This design was run with modified .lib files in place of the original ASAP7 PDK's. Gate delays, capacitances and power were changed (see the excerpt below), so these are not the results of the original ASAP7. The PDK's .lef, .gds and wire RC files are unchanged.

--- src/rtl/key_evt_pkg.sv ---
// rtl/key_evt_pkg.sv - shared state type and default timing constants for the key event classifier
package key_evt_pkg;

  // Classifier FSM states
  typedef enum logic [2:0] {
    IDLE   = 3'd0,
    PRESS1 = 3'd1,
    WAIT2  = 3'd2,
    PRESS2 = 3'd3,
    HOLD   = 3'd4
  } key_state_e;

  // Defaults for a 12 MHz system clock
  localparam int unsigned LONG_CYC_DEF = 12_000_000;  // 1 s long-press threshold
  localparam int unsigned DBL_CYC_DEF  = 3_000_000;   // 250 ms double-press window
  localparam int unsigned RPT_CYC_DEF  = 2_400_000;   // 200 ms auto-repeat period

  // Largest of the three timing constants, used to size the shared counter
  function automatic int unsigned max3(input int unsigned a, input int unsigned b,
                                       input int unsigned c);
    int unsigned m;
    m = (a > b) ? a : b;
    return (m > c) ? m : c;
  endfunction

endpackage

--- src/rtl/key_timer.sv ---
// rtl/key_timer.sv - saturating cycle counter with sync clear and terminal compare
module key_timer #(
  parameter int CW = 8
) (
  input  logic          clk,
  input  logic          rst_n,
  input  logic          clr,
  input  logic [CW-1:0] term,
  output logic [CW-1:0] cnt,
  output logic          done
);

  // Terminal count reached for the currently selected interval
  assign done = (cnt == term);

  // Count up, clear on request, and hold at the terminal value so the count never wraps
  always_ff @(posedge clk or negedge rst_n) begin
    if (!rst_n) begin
      cnt <= '0;
    end else if (clr) begin
      cnt <= '0;
    end else if (!done) begin
      cnt <= cnt + 1'b1;
    end
  end

endmodule

--- src/rtl/key_event_classifier.sv ---
// rtl/key_event_classifier.sv - classifies debounced key presses into short/double/long/repeat pulses
module key_event_classifier
  import key_evt_pkg::*;
#(
  parameter logic        PRESS_LEVEL = 1'b0,
  parameter int unsigned LONG_CYC    = LONG_CYC_DEF,
  parameter int unsigned DBL_CYC     = DBL_CYC_DEF,
  parameter int unsigned RPT_CYC     = RPT_CYC_DEF
) (
  input  logic Sys_clk,
  input  logic Sys_reset,
  input  logic Key_in,
  output logic Short_pulse,
  output logic Double_pulse,
  output logic Long_pulse,
  output logic Repeat_pulse,
  output logic Hold_level
);

  localparam int unsigned CW = $clog2(max3(LONG_CYC, DBL_CYC, RPT_CYC)) + 1;

  localparam logic [CW-1:0] LONG_TERM = CW'(LONG_CYC - 1);
  localparam logic [CW-1:0] DBL_TERM  = CW'(DBL_CYC - 1);
  localparam logic [CW-1:0] RPT_TERM  = CW'(RPT_CYC - 1);

  key_state_e    state;
  logic          p_q;       // registered "key is pressed"
  logic          sampled;   // p_q holds a real sample of Key_in (not just its reset value)
  logic          armed;     // a released key has been seen since reset
  logic          tmr_clr;
  logic [CW-1:0] tmr_term;
  logic [CW-1:0] tmr_cnt;
  logic          tmr_done;

  key_timer #(
    .CW(CW)
  ) u_timer (
    .clk  (Sys_clk),
    .rst_n(Sys_reset),
    .clr  (tmr_clr),
    .term (tmr_term),
    .cnt  (tmr_cnt),
    .done (tmr_done)
  );

  // Select the interval being timed; untimed states saturate at all-ones
  always_comb begin
    tmr_term = '1;
    case (state)
      PRESS1:  tmr_term = LONG_TERM;
      WAIT2:   tmr_term = DBL_TERM;
      HOLD:    tmr_term = RPT_TERM;
      default: tmr_term = '1;
    endcase
  end

  // Clear the timer on every state change and on each auto-repeat
  always_comb begin
    tmr_clr = 1'b0;
    case (state)
      IDLE:    tmr_clr = p_q && armed;
      PRESS1:  tmr_clr = !p_q || tmr_done;
      WAIT2:   tmr_clr = p_q || tmr_done;
      PRESS2:  tmr_clr = !p_q;
      HOLD:    tmr_clr = !p_q || tmr_done;
      default: tmr_clr = 1'b1;
    endcase
  end

  // Input register, arming, classifier FSM and registered event outputs
  always_ff @(posedge Sys_clk or negedge Sys_reset) begin
    if (!Sys_reset) begin
      state        <= IDLE;
      p_q          <= 1'b0;
      sampled      <= 1'b0;
      armed        <= 1'b0;
      Short_pulse  <= 1'b0;
      Double_pulse <= 1'b0;
      Long_pulse   <= 1'b0;
      Repeat_pulse <= 1'b0;
      Hold_level   <= 1'b0;
    end else begin
      p_q          <= (Key_in == PRESS_LEVEL);
      sampled      <= 1'b1;
      Short_pulse  <= 1'b0;
      Double_pulse <= 1'b0;
      Long_pulse   <= 1'b0;
      Repeat_pulse <= 1'b0;
      case (state)
        IDLE: begin
          Hold_level <= 1'b0;
          // A key held through reset must be released before it can start a press
          if (!p_q && sampled) begin
            armed <= 1'b1;
          end
          if (p_q && armed) begin
            state <= PRESS1;
          end
        end
        PRESS1: begin
          if (!p_q) begin
            state <= WAIT2;
          end else if (tmr_done) begin
            state      <= HOLD;
            Long_pulse <= 1'b1;
            Hold_level <= 1'b1;
          end
        end
        WAIT2: begin
          if (p_q) begin
            state <= PRESS2;
          end else if (tmr_done) begin
            state       <= IDLE;
            Short_pulse <= 1'b1;
          end
        end
        PRESS2: begin
          if (!p_q) begin
            state        <= IDLE;
            Double_pulse <= 1'b1;
          end
        end
        HOLD: begin
          // Release wins over a repeat falling due on the same edge
          if (!p_q) begin
            state      <= IDLE;
            Hold_level <= 1'b0;
          end else if (tmr_done) begin
            Repeat_pulse <= 1'b1;
          end
        end
        default: begin
          state      <= IDLE;
          Hold_level <= 1'b0;
        end
      endcase
    end
  end

endmodule

--- config.mk ---
export PLATFORM = asap7
export DESIGN_NAME = key_event_classifier
export DESIGN_NICKNAME = d
export VERILOG_FILES = /design/src/rtl/key_evt_pkg.sv /design/src/rtl/key_timer.sv /design/src/rtl/key_event_classifier.sv
export SDC_FILE = /design/constraint.sdc
export NUM_CORES = 1
export LEC_CHECK = 0
export ABC_AREA = 1
export BC_NLDM_LIB_FILES = /design/modified/asap7sc7p5t_AO_RVT_FF_nldm_211120.lib /design/modified/asap7sc7p5t_INVBUF_RVT_FF_nldm_220122.lib /design/modified/asap7sc7p5t_OA_RVT_FF_nldm_211120.lib /design/modified/asap7sc7p5t_SIMPLE_RVT_FF_nldm_211120.lib /design/modified/asap7sc7p5t_SEQ_RVT_FF_nldm_220123.lib
export BUFFER_PORTS_ARGS = -buffer_cell BUFx2_ASAP7_75t_R
export CAP_MARGIN = 10
export CORE_ASPECT_RATIO = 0.8
export CORE_UTILIZATION = 30
export CORNER = BC
export DETAILED_ROUTE_END_ITERATION = 10
export SLEW_MARGIN = 5
export SYNTH_ARGS = -nofsm -noshare
export SYNTH_HDL_FRONTEND = slang
export SYNTH_SLANG_ARGS = --single-unit
export TNS_END_PERCENT = 20
--- constraint.sdc ---
# times in ps, capacitances in fF
create_clock -name Sys_clk -period 340 [get_ports Sys_clk]
set_clock_uncertainty 15 [all_clocks]
set_input_delay 34 -clock Sys_clk [delete_from_list [all_inputs] [get_ports Sys_clk]]
set_output_delay 34 -clock Sys_clk [all_outputs]
set_load 2 [all_outputs]
--- asap7_excerpts/config.mk ---
# Some lines of asap7/config.mk
# The design's config.mk overrides what is set with ?=.
export DONT_USE_CELLS          = *x1p*_ASAP7* *xp*_ASAP7*
export DONT_USE_CELLS          += SDF* ICG*
export IO_PLACER_H             ?= M4
export IO_PLACER_V             ?= M5
export PLACE_DENSITY ?= 0.60
export MIN_ROUTING_LAYER       ?= M2
export MIN_CLK_ROUTING_LAYER   ?= M4
export MAX_ROUTING_LAYER       ?= M7
--- asap7_excerpts/tech.lef ---
# Some lines of asap7/lef/asap7_tech_1x_201209.lef
LAYER M1
  TYPE ROUTING ;
  DIRECTION VERTICAL ;
  PITCH 0.036 ;
  WIDTH 0.018 ;
END M1
LAYER M2
  TYPE ROUTING ;
  DIRECTION HORIZONTAL ;
  WIDTH 0.018 ;
  PITCH 0.045 0.036 ;
END M2
LAYER M3
  TYPE ROUTING ;
  DIRECTION VERTICAL ;
  PITCH 0.036 ;
  WIDTH 0.018 ;
END M3
LAYER M4
  TYPE ROUTING ;
  DIRECTION HORIZONTAL ;
  PITCH 0.048 ;
  WIDTH 0.024 ;
END M4
LAYER M5
  TYPE ROUTING ;
  DIRECTION VERTICAL ;
  PITCH 0.048 ;
  WIDTH 0.024 ;
END M5
LAYER M6
  TYPE ROUTING ;
  DIRECTION HORIZONTAL ;
  PITCH 0.064 ;
  WIDTH 0.032 ;
END M6
LAYER M7
  TYPE ROUTING ;
  DIRECTION VERTICAL ;
  PITCH 0.064 ;
  WIDTH 0.032 ;
  TYPE ROUTING ;
  DIRECTION VERTICAL ;
END M7
# Some lines of asap7/lef/asap7sc7p5t_28_R_1x_220121a.lef
SITE asap7sc7p5t
  CLASS CORE ;
  SIZE 0.054 BY 0.270 ;
END asap7sc7p5t
--- asap7_excerpts/setRC.tcl ---
# Some lines of asap7/setRC.tcl
# Resistance in kohm and capacitance in fF, per um of wire. Final timing uses extracted values instead.
set_layer_rc -layer M2 -resistance 4.62311E-02 -capacitance 1.84542E-01
set_layer_rc -layer M3 -resistance 3.63251E-02 -capacitance 1.53955E-01
set_layer_rc -layer M4 -resistance 2.03083E-02 -capacitance 1.89434E-01
set_layer_rc -layer M5 -resistance 1.93005E-02 -capacitance 1.71593E-01
set_layer_rc -layer M6 -resistance 1.18619E-02 -capacitance 1.76146E-01
set_layer_rc -layer M7 -resistance 1.25311E-02 -capacitance 1.47030E-01
set_wire_rc -signal -resistance 3.23151E-02 -capacitance 1.73323E-01
set_wire_rc -clock -resistance 5.13971E-02 -capacitance 1.44549E-01
--- asap7_excerpts/modified/cells.lib ---
/* Modified .lib (not the original ASAP7 values) */
/* An excerpt, not the whole library; the values are the modified ones that the flow read. It holds,
   for a selection of cell families, the type with the most instances after synthesis of run 1. Some
   cells of the worst setup path after synthesis of run 1 are included. Some of that path's arcs
   have their delay table, with only the index points near the path's slews and loads. Where several
   tables fit an arc's edges, the slowest sets its delay; tables that set no delay on this path are
   left out. The other tables are samples, cut to their first index points. Units and nominal
   conditions, the same in each file, are given once. Other cells, attributes and tables are
   omitted. */
/* /design/modified/asap7sc7p5t_AO_RVT_FF_nldm_211120.lib (modified) */
library (asap7sc7p5t_AO_RVT_FF_nldm_211120) {
  delay_model : table_lookup;
  capacitive_load_unit (1,ff);
  leakage_power_unit : "1pW";
  time_unit : "1ps";
  voltage_unit : "1V";
  input_threshold_pct_fall : 50;
  input_threshold_pct_rise : 50;
  nom_voltage : 0.77;
  output_threshold_pct_fall : 50;
  output_threshold_pct_rise : 50;
  slew_lower_threshold_pct_fall : 10;
  slew_lower_threshold_pct_rise : 10;
  slew_upper_threshold_pct_fall : 90;
  slew_upper_threshold_pct_rise : 90;
  lu_table_template (delay_template_7x7_x1) {
    variable_1 : input_net_transition;
    variable_2 : total_output_net_capacitance;
  }
  power_lut_template (power_template_7x7_x1) {
    variable_1 : input_transition_time;
    variable_2 : total_output_net_capacitance;
  }
  cell (AOI21x1_ASAP7_75t_R) {
    area : 0.11664;
    leakage_power () {
      value : 100.991;
    }
    pin (Y) {
      direction : output;
      function : "(!A1 * !B) + (!A2 * !B)";
      max_capacitance : 23.04;
      timing () {
        related_pin : "B";
        timing_sense : negative_unate;
        timing_type : combinational;
        when : "(A1 * !A2)";
        cell_rise (delay_template_7x7_x1) {
          index_1 ("10, 20");
          index_2 ("0.72, 1.44");
          values ( \
            "8.50191, 10.3048", \
            "10.7576, 13.0234" \
          );
        }
      }
      internal_power () {
        related_pin : "B";
        when : "(!A1 * !A2)";
        rise_power (power_template_7x7_x1) {
          index_1 ("5, 10");
          index_2 ("0.36, 0.72");
          values ( \
            "0.214368, 0.217524", \
            "0.21076, 0.212511" \
          );
        }
      }
    }
    pin (A1) {
      direction : input;
      capacitance : 1.23979;
    }
    pin (A2) {
      direction : input;
      capacitance : 1.08977;
    }
    pin (B) {
      direction : input;
      capacitance : 1.24162;
    }
  }
}
/* /design/modified/asap7sc7p5t_INVBUF_RVT_FF_nldm_220122.lib (modified) */
library (asap7sc7p5t_INVBUF_RVT_FF_nldm_211120) {
  lu_table_template (delay_template_7x7_x1) {
    variable_1 : input_net_transition;
    variable_2 : total_output_net_capacitance;
  }
  cell (BUFx12f_ASAP7_75t_R) {
    area : 0.26244;
    leakage_power () {
      value : 323.553;
    }
    pin (Y) {
      direction : output;
      function : "A";
      max_capacitance : 368.64;
    }
    pin (A) {
      direction : input;
      capacitance : 3.25219;
    }
  }
  cell (BUFx6f_ASAP7_75t_R) {
    area : 0.1458;
    pin (Y) {
      direction : output;
      function : "A";
      max_capacitance : 184.32;
      timing () {
        related_pin : "A";
        timing_sense : positive_unate;
        timing_type : combinational;
        cell_fall (delay_template_7x7_x1) {
          index_1 ("10, 20, 40, 80");
          index_2 ("11.52, 23.04");
          values ( \
            "18.8097, 23.9529", \
            "22.0427, 27.1831", \
            "26.9516, 32.2028", \
            "33.9023, 39.3372" \
          );
        }
      }
    }
    pin (A) {
      direction : input;
      capacitance : 1.66645;
    }
  }
  cell (INVx1_ASAP7_75t_R) {
    area : 0.04374;
    leakage_power () {
      value : 26.7453;
    }
    pin (Y) {
      direction : output;
      function : "!A";
      max_capacitance : 46.08;
      timing () {
        related_pin : "A";
        timing_sense : negative_unate;
        timing_type : combinational;
        cell_fall (delay_template_7x7_x1) {
          index_1 ("20, 40, 80, 160");
          index_2 ("1.44, 2.88");
          values ( \
            "9.75379, 13.7845", \
            "12.496, 17.9465", \
            "15.864, 23.0602", \
            "19.7807, 29.4364" \
          );
        }
      }
    }
    pin (A) {
      direction : input;
      capacitance : 0.943528;
    }
  }
}
/* /design/modified/asap7sc7p5t_OA_RVT_FF_nldm_211120.lib (modified) */
library (asap7sc7p5t_OA_RVT_FF_nldm_211120) {
  lu_table_template (delay_template_7x7_x1) {
    variable_1 : input_net_transition;
    variable_2 : total_output_net_capacitance;
  }
  cell (OAI21x1_ASAP7_75t_R) {
    area : 0.11664;
    leakage_power () {
      value : 58.6077;
    }
    pin (Y) {
      direction : output;
      function : "(!A1 * !A2) + (!B)";
      max_capacitance : 46.08;
      timing () {
        related_pin : "B";
        timing_sense : negative_unate;
        timing_type : combinational;
        when : "(!A1 * A2)";
        cell_fall (delay_template_7x7_x1) {
          index_1 ("10, 20");
          index_2 ("0.72, 1.44, 2.88");
          values ( \
            "6.30513, 7.58747, 9.96114", \
            "7.83265, 9.50851, 12.3391" \
          );
        }
      }
    }
    pin (A1) {
      direction : input;
      capacitance : 1.15247;
    }
    pin (A2) {
      direction : input;
      capacitance : 1.0034;
    }
    pin (B) {
      direction : input;
      capacitance : 1.28237;
    }
  }
}
/* /design/modified/asap7sc7p5t_SIMPLE_RVT_FF_nldm_211120.lib (modified) */
library (asap7sc7p5t_SIMPLE_RVT_FF_nldm_250407) {
  lu_table_template (delay_template_7x7) {
    variable_1 : input_net_transition;
    variable_2 : total_output_net_capacitance;
  }
  power_lut_template (power_template_7x7) {
    variable_1 : input_transition_time;
    variable_2 : total_output_net_capacitance;
  }
  cell (AND3x1_ASAP7_75t_R) {
    area : 0.08748;
    cell_leakage_power : 60.6134;
    leakage_power () {
      value : 60.6134;
    }
    pin (Y) {
      direction : output;
      function : "(A * B * C)";
      max_capacitance : 46.08;
      timing () {
        related_pin : "A";
        timing_sense : positive_unate;
        timing_type : combinational;
        cell_rise (delay_template_7x7) {
          index_1 ("5, 10");
          index_2 ("0.72, 1.44, 2.88");
          values ( \
            "18.2792, 21.2501, 26.3229", \
            "19.7365, 22.6908, 27.7558" \
          );
        }
      }
    }
    pin (A) {
      direction : input;
      capacitance : 0.829719;
    }
    pin (B) {
      direction : input;
      capacitance : 0.777808;
    }
    pin (C) {
      direction : input;
      capacitance : 0.81968;
    }
  }
  cell (NAND2x1_ASAP7_75t_R) {
    area : 0.08748;
    cell_leakage_power : 74.4833;
    leakage_power () {
      value : 74.4833;
    }
    pin (Y) {
      direction : output;
      function : "(!A) + (!B)";
      max_capacitance : 46.08;
    }
    pin (A) {
      direction : input;
      capacitance : 1.10056;
    }
    pin (B) {
      direction : input;
      capacitance : 1.10216;
    }
  }
  cell (NAND3x2_ASAP7_75t_R) {
    area : 0.2916;
    pin (Y) {
      direction : output;
      function : "(!A) + (!B) + (!C)";
      max_capacitance : 92.16;
      timing () {
        related_pin : "C";
        timing_sense : negative_unate;
        timing_type : combinational;
        cell_rise (delay_template_7x7) {
          index_1 ("40, 80");
          index_2 ("5.76, 11.52, 23.04");
          values ( \
            "31.0287, 39.821, 56.5112", \
            "41.9532, 53.211, 71.6075" \
          );
        }
      }
    }
    pin (A) {
      direction : input;
      capacitance : 2.94892;
    }
    pin (B) {
      direction : input;
      capacitance : 2.87736;
    }
    pin (C) {
      direction : input;
      capacitance : 2.66965;
    }
  }
  cell (NOR2x1_ASAP7_75t_R) {
    area : 0.08748;
    cell_leakage_power : 56.8824;
    leakage_power () {
      value : 56.8824;
    }
    pin (Y) {
      direction : output;
      function : "(!A * !B)";
      max_capacitance : 46.08;
      timing () {
        related_pin : "B";
        timing_sense : negative_unate;
        timing_type : combinational;
        cell_fall (delay_template_7x7) {
          index_1 ("10, 20, 40");
          index_2 ("1.44, 2.88");
          values ( \
            "7.8022, 10.8181", \
            "9.82679, 13.4249", \
            "12.4845, 17.2064" \
          );
        }
      }
    }
    pin (A) {
      direction : input;
      capacitance : 1.5579;
    }
    pin (B) {
      direction : input;
      capacitance : 1.57899;
    }
  }
  cell (OR5x1_ASAP7_75t_R) {
    area : 0.11664;
    cell_leakage_power : 52.6366;
    leakage_power () {
      value : 52.6366;
    }
    pin (Y) {
      direction : output;
      function : "(A) + (B) + (C) + (D) + (E)";
      max_capacitance : 46.08;
      timing () {
        related_pin : "A";
        timing_sense : positive_unate;
        timing_type : combinational;
        cell_rise (delay_template_7x7) {
          index_1 ("5, 10");
          index_2 ("0.72, 1.44");
          values ( \
            "15.2666, 17.9943", \
            "17.2012, 19.9284" \
          );
        }
      }
    }
    pin (A) {
      direction : input;
      capacitance : 0.675135;
    }
    pin (B) {
      direction : input;
      capacitance : 0.621749;
    }
    pin (C) {
      direction : input;
      capacitance : 0.619364;
    }
    pin (D) {
      direction : input;
      capacitance : 0.619847;
    }
    pin (E) {
      direction : input;
      capacitance : 0.668362;
    }
  }
  cell (TIEHIx1_ASAP7_75t_R) {
    area : 0.04374;
    cell_leakage_power : 0.812955;
    leakage_power () {
      value : 0.812955;
    }
    pin (H) {
      direction : output;
      function : "1";
    }
  }
  cell (XOR2x2_ASAP7_75t_R) {
    area : 0.16038;
    cell_leakage_power : 146.68;
    leakage_power () {
      value : 146.68;
    }
    pin (Y) {
      direction : output;
      function : "(A * !B) + (!A * B)";
      max_capacitance : 92.16;
      timing () {
        related_pin : "A";
        timing_sense : non_unate;
        timing_type : combinational;
        cell_rise (delay_template_7x7) {
          index_1 ("5, 10");
          index_2 ("1.44, 2.88, 5.76");
          values ( \
            "20.185, 22.444, 26.2896", \
            "21.4671, 23.7298, 27.5746" \
          );
        }
      }
      internal_power () {
        related_pin : "B";
        rise_power (power_template_7x7) {
          index_1 ("5, 10");
          index_2 ("1.44, 2.88, 5.76");
          values ( \
            "0.932017, 0.941751, 0.957811", \
            "0.923192, 0.934893, 0.947601" \
          );
        }
      }
    }
    pin (A) {
      direction : input;
      capacitance : 0.946035;
    }
    pin (B) {
      direction : input;
      capacitance : 1.02765;
    }
  }
}
/* /design/modified/asap7sc7p5t_SEQ_RVT_FF_nldm_220123.lib (modified) */
library (asap7sc7p5t_SEQ_RVT_FF_nldm_220123) {
  lu_table_template (delay_template_7x7) {
    variable_1 : input_net_transition;
    variable_2 : total_output_net_capacitance;
  }
  power_lut_template (passive_power_template_7x1) {
    variable_1 : input_transition_time;
  }
  cell (DFFASRHQNx1_ASAP7_75t_R) {
    area : 0.37908;
    leakage_power () {
      value : 139.19;
    }
    pin (QN) {
      direction : output;
      function : "IQN";
      max_capacitance : 46.08;
      timing () {
        related_pin : "CLK";
        timing_sense : non_unate;
        timing_type : rising_edge;
        cell_fall (delay_template_7x7) {
          index_1 ("5, 10");
          index_2 ("5.76, 11.52");
          values ( \
            "60.3372, 76.9605", \
            "61.9796, 78.6023" \
          );
        }
      }
    }
    pin (CLK) {
      direction : input;
      capacitance : 0.639003;
      internal_power () {
        when : "(!D * !RESETN * !SETN * !QN)";
        rise_power (passive_power_template_7x1) {
          index_1 ("5, 10");
          values ( \
            "0.244185, 0.240652" \
          );
        }
      }
    }
    pin (D) {
      direction : input;
      capacitance : 0.791755;
    }
    pin (RESETN) {
      direction : input;
      capacitance : 1.01969;
    }
    pin (SETN) {
      direction : input;
      capacitance : 1.47886;
    }
    ff (IQN,IQNN) {
      clear : "!SETN";
      clocked_on : "CLK";
      next_state : "!D";
      preset : "!RESETN";
    }
  }
}
# results with the modified .lib
; ---- Yosys cells after proc, flatten, opt, wreduce, memory -nomap -nowiden
; Index checks and enable logic that the tools add are counted.
; Widths: inputs -> output; s select.
[totals]
reg_bits = 36
in_bits = 3
wordCells = 61
out_inout_bits = 5
[op_classes]
reduce_logical = 12
n_bitwise = 2
muxes = 23
eq_ne = 13
n_addsub = 1
[op_table]
columns = op, count
row1 = $pmux 25 s3, 1
row2 = $mux 25, 2
row3 = $add 25x1->25 const B, 1
row4 = $eq 25x25->1, 1
row5 = $mux 3, 6
row6 = $ne 2x2->1 const B, 6
row7 = $pmux 3 s4, 1
row8 = $mux 1, 11
row9 = $reduce_and 4->1, 2
row10 = $eq 3x2->1 const B, 2
row11 = $ne 3x3->1 const B, 2
row12 = $reduce_or 2->1, 3
row13 = $pmux 1 s4, 1
row14 = $eq 3x1->1 const B, 1
row15 = $eq 3x3->1 const B, 1
row16 = $logic_not 3->1, 1
row17 = $pmux 1 s3, 1
row18 = $logic_and 1x1->1, 2
row19 = $logic_or 1x1->1, 2
row20 = $not 1->1, 2
row21 = $reduce_and 2->1, 1
row22 = $logic_not 1->1, 1

; ---- Logic depth before layout (Yosys ltp)
; Gate-level depths: netlist of run 1.
[logic_depth]
word_depth = 6
ltp_mapped = 13
mapped_depth_nobuf = 11

; ---- Cells and area by module
; A second synthesis of run 1 with hierarchy kept.
[unflattened]
cells_unflattened = 350
hier_area_um2 = 46.889
[by_module_without_submodules]
columns = module, area_per_inst_um2, seq_area_each_um2, cells_each, n_inst
row1 = key_timer, 36.814, 9.477, 279, 1
row2 = key_event_classifier, 10.075, 4.170, 71, 1

; ---- Least setup slack after synthesis of run 1
; Ideal clock, no wire load.
[synth_path]
path_type = reg2reg
start = register state[2]
end = register u_timer.cnt[0]
stages_incl_launch_ff = 11
path_buffers = 1
setup_ps = 16.2
required_time_ps = 308.8
arrival_ps = 253.5
period_less_slack_ps = 284.7
path_slack_ps = 55.3
cell_sequence = DFFASRHQNx1 > NAND3x2 > INVx1 > OAI21x1 > OAI21x1 > NAND3x1 > NOR2x1 > AOI21x1 > OAI21x1 > BUFx6f > AOI21x1
[synth_via]
elab_chain_len = 6
elab_cells_between_ends = 13
classes_between = eq/ne: 6 / mux: 3 / reduce/logical: 4
[synth_lines]
columns = element, line_no
row1 = "start, declared", key_event_classifier.sv:26  ; key_state_e state;
row2 = "start signal, assigned", key_event_classifier.sv:73  ; state <= IDLE;
row3 = "start signal, assigned", key_event_classifier.sv:97  ; state <= PRESS1;
row4 = "start signal, assigned", key_event_classifier.sv:102  ; state <= WAIT2;
row5 = "$eq 3x3->1, or another cell as far along", "key_event_classifier.sv:49, key_event_classifier.sv:60"
row6 = $pmux 25 s3, key_event_classifier.sv:49  ; case (state)
row7 = $eq 25x25->1, key_timer.sv:14  ; assign done = (cnt == term);
row8 = "$logic_or 1x1->1, on equally long branches", "key_event_classifier.sv:63, key_event_classifier.sv:62, key_event_classifier.sv:65"
row9 = $pmux 1 s4, key_event_classifier.sv:60  ; case (state)
row10 = $ne 2x2->1 (no line) / $mux 25 (equally long branches), n/a
row11 = "end signal, assigned", key_timer.sv:23  ; cnt <= cnt + 1'b1;
row12 = "end, declared", key_timer.sv:9  ; output logic [CW-1:0] cnt,
; Several ways; a longest one is shown, not always the timed one.
; A chain may end at the register's enable or synchronous reset.

; ---- Worst setup path in the final report of run 1
[layout_path]
start = register state[1]
end = register u_timer.cnt[21]
; The elaborated chain is that of the path after synthesis.

; ---- Use of the excerpt's cells after synthesis of run 1
[synth_cell_usage]
columns = cell, count, total_area_um2
row1 = INVx1, 41, 1.793
row2 = DFFASRHQNx1, 36, 13.647
row3 = NOR2x1, 34, 2.974
row4 = AOI21x1, 27, 3.149
row5 = XOR2x2, 21, 3.368
row6 = NAND2x1, 18, 1.575
row7 = OAI21x1, 12, 1.400
row8 = AND3x1, 10, 0.875
row9 = BUFx12f, 3, 0.787
row10 = BUFx6f, 3, 0.437
row11 = OR5x1, 2, 0.233
row12 = NAND3x2, 1, 0.292
row13 = TIEHIx1, 1, 0.044
row14 = types not in the excerpt (18), 53, 6.648
row15 = total, 262, 37.223

; ---- Cell delays on the worst setup path before layout of run 1
; Ideal clock, no wire load.
[synth_path_start]
path_type = reg2reg
launch_clk_at_ps = 0.0
[synth_arcs]
columns = cell, pins, edges, input_transition_ps, fanout, output_load_fF, cell_delay_ps
row1 = DFFASRHQNx1, CLK->QN, rise->fall, 0.0, 5, 10.10, 71.2
row2 = NAND3x2, C->Y, fall->rise, 64.6, 9, 10.55, 46.3
row3 = INVx1, A->Y, rise->fall, 56.1, 3, 2.44, 18.1
row4 = OAI21x1, A2->Y, fall->rise, 22.9, 1, 1.28, 10.3
row5 = OAI21x1, B->Y, rise->fall, 15.0, 2, 2.67, 10.8
row6 = NAND3x1, B->Y, fall->rise, 14.4, 1, 1.58, 15.8
row7 = NOR2x1, B->Y, rise->fall, 21.1, 3, 2.75, 13.3
row8 = AOI21x1, A2->Y, fall->rise, 17.5, 1, 1.00, 10.3
row9 = OAI21x1, A2->Y, rise->fall, 12.3, 7, 9.52, 20.5
row10 = BUFx6f, A->Y, fall->fall, 38.1, 10, 12.39, 26.9
row11 = AOI21x1, B->Y, fall->rise, 15.8, 1, 0.79, 10.0
[synth_capture]
arrival_ps = 253.5
required_time_ps = 308.8
path_slack_ps = 55.3

# results with the modified .lib
==> results of run 1 <==
stage by stage:
stage / worst slack [ps] / instances
2_1_floorplan: 55.3 / 298
3_3_place_gp: 40.4 / 374
3_5_place_dp: 36.3 / 374
4_1_cts: 33.0 / 385
5_1_grt: 22.1 / 385
6_report: 31.5 / 385
cell type report:
cell class | count | area [µm²]
Clock buffer | 8 | 0.773
Fill cell | 582 | 79.1
Inverter | 44 | 2.01
Multi-Input combinational cell | 172 | 20.1
Sequential cell | 36 | 13.6
Tap cell | 72 | 2.10
Tie cell | 37 | 1.62
Timing Repair Buffer | 16 | 1.37
synthesized netlist by cell type:
library cell   n  area share [%]
NAND3x2        1            0.78
NOR3x1         1            0.43
OR4x1          2            0.55
BUFx2          3            0.59
DFFASRHQNx1   36              37
AND2x2         2            0.47
NAND2x1       18             4.2
OAI22x1        2            0.78
NAND2x2        5             2.0
XOR2x2        21             9.0
BUFx12f        3             2.1
OAI21x1       12             3.8
AOI211x1       1            0.47
AND3x1        10             2.4
INVx3          1            0.20
NOR2x2         5             2.0
INVx1         41             4.8
AND4x1         3            0.82
NAND3x1        9             3.9
INVx2          1            0.16
OA21x2         4             1.1
OR5x1          2            0.63
AO21x2         1            0.27
AOI21x1       27             8.5
XNOR2x2        6             2.6
TIEHIx1        1            0.12
INVx4          1            0.24
NOR2x1        34             8.0
BUFx6f         3             1.2
OR3x1          2            0.47
AO21x1         4            0.94
registers in the layout, summed over array words and instances, names as in the netlist:
register / flops
u_timer.cnt: 25
state: 3
Double_pulse: 1
Hold_level: 1
Long_pulse: 1
Repeat_pulse: 1
Short_pulse: 1
armed: 1
p_q: 1
sampled: 1
cell families (layout without fill, tap and decap cells):
family / Yosys count / count (layout)
DFF: 36 / 36
and+or+nand+nor: 94 / 94
other: 1 / 37
buffers and inverters: 53 / 68
AOI/OAI and AO/OA: 51 / 51
xor gates and xnor gates: 27 / 27
worst min-delay path by stage:
stage	depth (start not counted)	slack [ps]	start	endpoint
2_1_floorplan	0	0.9	Sys_reset	Double_pulse
3_3_place_gp	2	25	Key_in	p_q
3_5_place_dp	2	25	Key_in	p_q
4_1_cts	1	3	Sys_reset	sampled
5_1_grt	1	5	Sys_reset	p_q
6_report	1	1	Sys_reset	p_q
routing by layer:
layer	vias up	GRT usage (%)	wire length (µm)	share of wire [%]
M6	0	0	0	0
M1	886	-	-	-
M5	0	1.29	12	2.1
M4	11	0.935	28	4.8
M3	66	8.23	269	46
M7	-	0	0	0
M2	1262	11.5	273	47
power by group through the flow:
stage,clock (W),combinational (W),sequential [W]
2_1_floorplan,0,0.000346,0.000108
3_3_place_gp,0,0.000363,0.000115
3_5_place_dp,0,0.000365,0.000115
4_1_cts,0.000100,0.000367,0.000113
5_1_grt,0.000105,0.000383,0.000114
6_report,0.0000969,0.000365,0.000112
==> flow_summary.ini, run 1 <==
[placement]
dp_hpwl_um = 444
io_buffers = 7
dpl_cell_area_um2 = 40.6
gp_congestion = 0.525

[critical_path]
worstPathRequired_ps = 355
cp_num_buf_inv = 2
startpoint = state[1]
crit_path_frequent_cell = NOR2x2
crit_family = simple AND/OR/NAND/NOR gates
reg2reg_depth = 12
cpMaxStageDelayCell = DFFASRHQNx1
crit_path_end = u_timer.cnt[21]
path_cells = NAND2x2 > NOR2x2 > NOR2x2 > NAND2x2 > NAND2x1 > OAI21x1 > INVx3 > NOR2x2 > AOI21x1 > OAI21x1 > BUFx6f > AOI21x1
end_kind = flop
crit_fanout = 9
crit_type = reg -> reg
rrSetupSlack_ps = 32
slowest_delay_ps = 75
cp-start-kind = flop
cp.arrival_ps = 324
cp.depth = 12
r2r_end = u_timer.cnt[21]
timing.rr.start = state[1]

[timing]
finalMaxSlewViolations = 0
rsz0062_at_grt = false
holdWs_ps = 1.07
hold_violations = 0
tns_ps = 0
fin_crit_sh_pct = 90.7
timing.fmax_mhz = 3240
setup_viol = 0
max_slew.worst_pin.slew_ps = 156
min_period_ps = 308
max-slew-margin-rel_pct = 51.3

[clocking]
cts_buffers = 5
post-cts-setup-buffers = 0
hold_buffers = 3
clk_pin_slew_ps = 20
cts-htree-levels = 2
cts-root-buf = BUFx4
cts_resized = 0
tritoncts = built
clock_latency_ps = 47
clockBufferDepth = 2
clkSinkCount = 36

[power]
irDropWorstVdd_v = 0.00307
power_switching_w = 0.000342
internal-power_w = 0.000232
clock_power_share_pct = 16.9
power.density_mw_per_mm2 = 13800
p_leak_nw = 17.8
power.share.combinational_pct = 63.5
seq_power_share_pct = 19.6
switching_share_pct = 59.6
finalPower_w = 0.000574

[global_routing]
grt_use_total_pct = 4.48
grt_max_degree = 37
grt_pass1_vias = 2149
grt_pass1_wl_um = 993
grt_overflow_total = 0

[finish]
area_growth_pct = 11.7
final_area_um2 = 41.6
layout_commonest_cell = INVx1
most-common-layout-cells = INVx1 (41), TIEHIx1 (37), DFFASRHQNx1 (36), NOR2x1 (34), AOI21x1 (27)
num_antenna_cells = 0
layout.nets = 315
final_util_pct = 34.5
drive_gt1_share_pct = 23.0

[floorplan]
core_um2 = 121
start_util_pct = 30.8
dieArea_um2 = 173
ios = 8
rows = 36
die_w_um = 14.5
die_h_um = 12.0

[detailed_routing]
route.detailed.drc = 0
vias_per_cell = 5.78
wire_per_inst_um = 1.52
wirelength_um = 584
num_vias = 2225
drtIter0Drc = 39
firstDrtPassIters = 2
postRouteAntennaNets = 0

[synthesis]
syn_area_um2 = 37.2
synth_compound_area_share_pct = 15.8
yosys_warnings = 1
syn_inst = 262
ys_types = 31
synthAdderAreaFrac_pct = 0
synth_comb_area_leader = simple AND/OR/NAND/NOR gates
synth.avg_cell_area_um2 = 0.142
synthXorXnorAreaFrac_pct = 11.6
yosysSeqAreaShare_pct = 36.7
ys_seq_elements = 36
yosys.area_share.simple_pct = 26.5

[flow_run]
cap_violations = 0

[min_path]
hold_class = in -> async

[outcome]
status = complete, no violations
Power figures use the tool's default switching activity.
==> run 2: changes to the inputs <==
Settings changed: SYNTH_HIERARCHICAL set to 1, SYNTH_MINIMUM_KEEP_SIZE set to 0.
# results with the modified .lib
==> flow_summary.ini, run 2 <==
[floorplan]
die_h_um = 13.2
ios = 8
rows = 41
dieArea_um2 = 210
start_util_pct = 30.4
core_um2 = 154
die_w_um = 15.9

[critical_path]
cpMaxStageDelayCell = DFFASRHQNx1
cp_num_buf_inv = 5
crit_fanout = 6
crit_family = simple AND/OR/NAND/NOR gates
reg2reg_depth = 18
end_kind = flop
timing.rr.start = state[1]
slowest_delay_ps = 49
crit_type = reg -> reg
cp-start-kind = flop
worstPathRequired_ps = 357
cp.arrival_ps = 354
path_cells = BUFx6f > INVx5 > NAND3x2 > INVx4 > NOR2x2 > AND2x4 > XNOR2x2 > NOR2x1 > NAND2x1 > NOR2x1 > NAND2x2 > NOR2x2 > AOI21x1 > OAI21x1 > INVx2 > OAI21x1 > BUFx3 > OAI22x1
rrSetupSlack_ps = 3
r2r_end = u_timer/cnt[20]

[timing]
min_period_ps = 337
finalMaxSlewViolations = 0
fin_crit_sh_pct = 99.0
max-slew-margin-rel_pct = 49.6
hold_violations = 0
max_slew.worst_pin.slew_ps = 161
timing.fmax_mhz = 2970
rsz0062_at_grt = true
setup_viol = 0

[min_path]
hold_class = in -> async

[global_routing]
grt_use_total_pct = 5.07
grt_max_degree = 37
grt_overflow_total = 0
grt_pass1_wl_um = 1380
grt_pass1_vias = 2815

[power]
finalPower_w = 0.000656
p_leak_nw = 24.1
irDropWorstVdd_v = 0.00475
power.density_mw_per_mm2 = 12300

[detailed_routing]
wire_per_inst_um = 1.67
firstDrtPassIters = 2
vias_per_cell = 5.88
postRouteAntennaNets = 0
num_vias = 2976
drtIter0Drc = 48
route.detailed.drc = 0
wirelength_um = 847

[finish]
drive_gt1_share_pct = 26.2
layout_commonest_cell = NOR2x1
most-common-layout-cells = NOR2x1 (62), TIEHIx1 (52), INVx1 (39), DFFASRHQNx1 (36), NAND2x1 (32)
layout.nets = 426
area_growth_pct = 14.6
fill_cells = 749
layout.cells.non_filler = 506
num_antenna_cells = 0
largest_register_ffs = 25
top_register = u_timer/cnt
top_regs = u_timer/cnt (25), state (3)

[synthesis]
syn_inst = 344
synth.avg_cell_area_um2 = 0.136
yosys_warnings = 33
syn_area_um2 = 46.6

[placement]
dp_hpwl_um = 648
gp_congestion = 0.538
placed_cells = 480
io_buffers = 7

[clocking]
cts-htree-levels = 2
clockBufferDepth = 2
cts_buffers = 5
clk_pin_slew_ps = 22
cts-root-buf = BUFx4
clkSinkCount = 36
tritoncts = built
clock_latency_ps = 47

[outcome]
status = complete, no violations

[flow_run]
cap_violations = 0
## run 2: repair_timing
item / 4_1_cts / 5_1_grt
endpoints found under the setup margin: 25 / 25
gates cloned: 0 / 1
gates resized for setup: 0 / 3
pin swaps: 2 / 8
endpoints found under the hold margin: 2 / 0
setup buffers: 2 / 11
hold buffers: 4 / 0
## run 2: per-layer routing
layer,routed length [µm],GRT usage [%],vias to the layer above
M6,0,0,0
M1,-,-,1179
M7,0,0,-
M2,401,13.2,1706
M5,5,0.696,0
M3,398,9.50,83
M4,41,1.36,8
## run 2: stage by stage
step,hold WS (ps),area [µm²],TNS [ps],worst slack (ps),utilization (%)
floorplan,0.913,48.9,-605,-33.0,-
global placement,25.0,51.1,-62.9,-5.01,33.3
detailed placement,24.8,51.1,-179,-9.95,33.3
CTS,8.52,52.3,0,0.641,34.1
global route,10.0,53.5,-163,-9.10,34.8
finish,10.3,53.5,0,3.50,34.8
## run 2: layout make-up
type	count	area (µm²)	share of cell area, %
inverter	52	2.74	5.13
multi-input combinational	238	28.1	52.6
timing repair buffer	38	3.51	6.57
clock buffer	6	0.627	1.17
sequential	36	13.6	25.5
clock inverter	2	0.117	0.218
tap	82	2.39	4.47
tie	52	2.27	4.26
## run 2: where the power goes
part           internal [W]  switching, W
sequential        0.0000857     0.0000179
clock             0.0000322     0.0000705
combinational      0.000156      0.000294
## run 2: worst max path at each step
stage                     cells past startpoint  startpoint         endpoint  slack (ps)
after detailed placement                     17    state[2]  u_timer/cnt[11]         -10
after CTS                                    18    state[1]  u_timer/cnt[19]         0.6
final                                        18    state[1]  u_timer/cnt[20]           3
after global placement                       17    state[2]  u_timer/cnt[11]          -5
after global routing                         18    state[1]  u_timer/cnt[18]          -9
after floorplan                              17    state[2]  u_timer/cnt[10]         -33
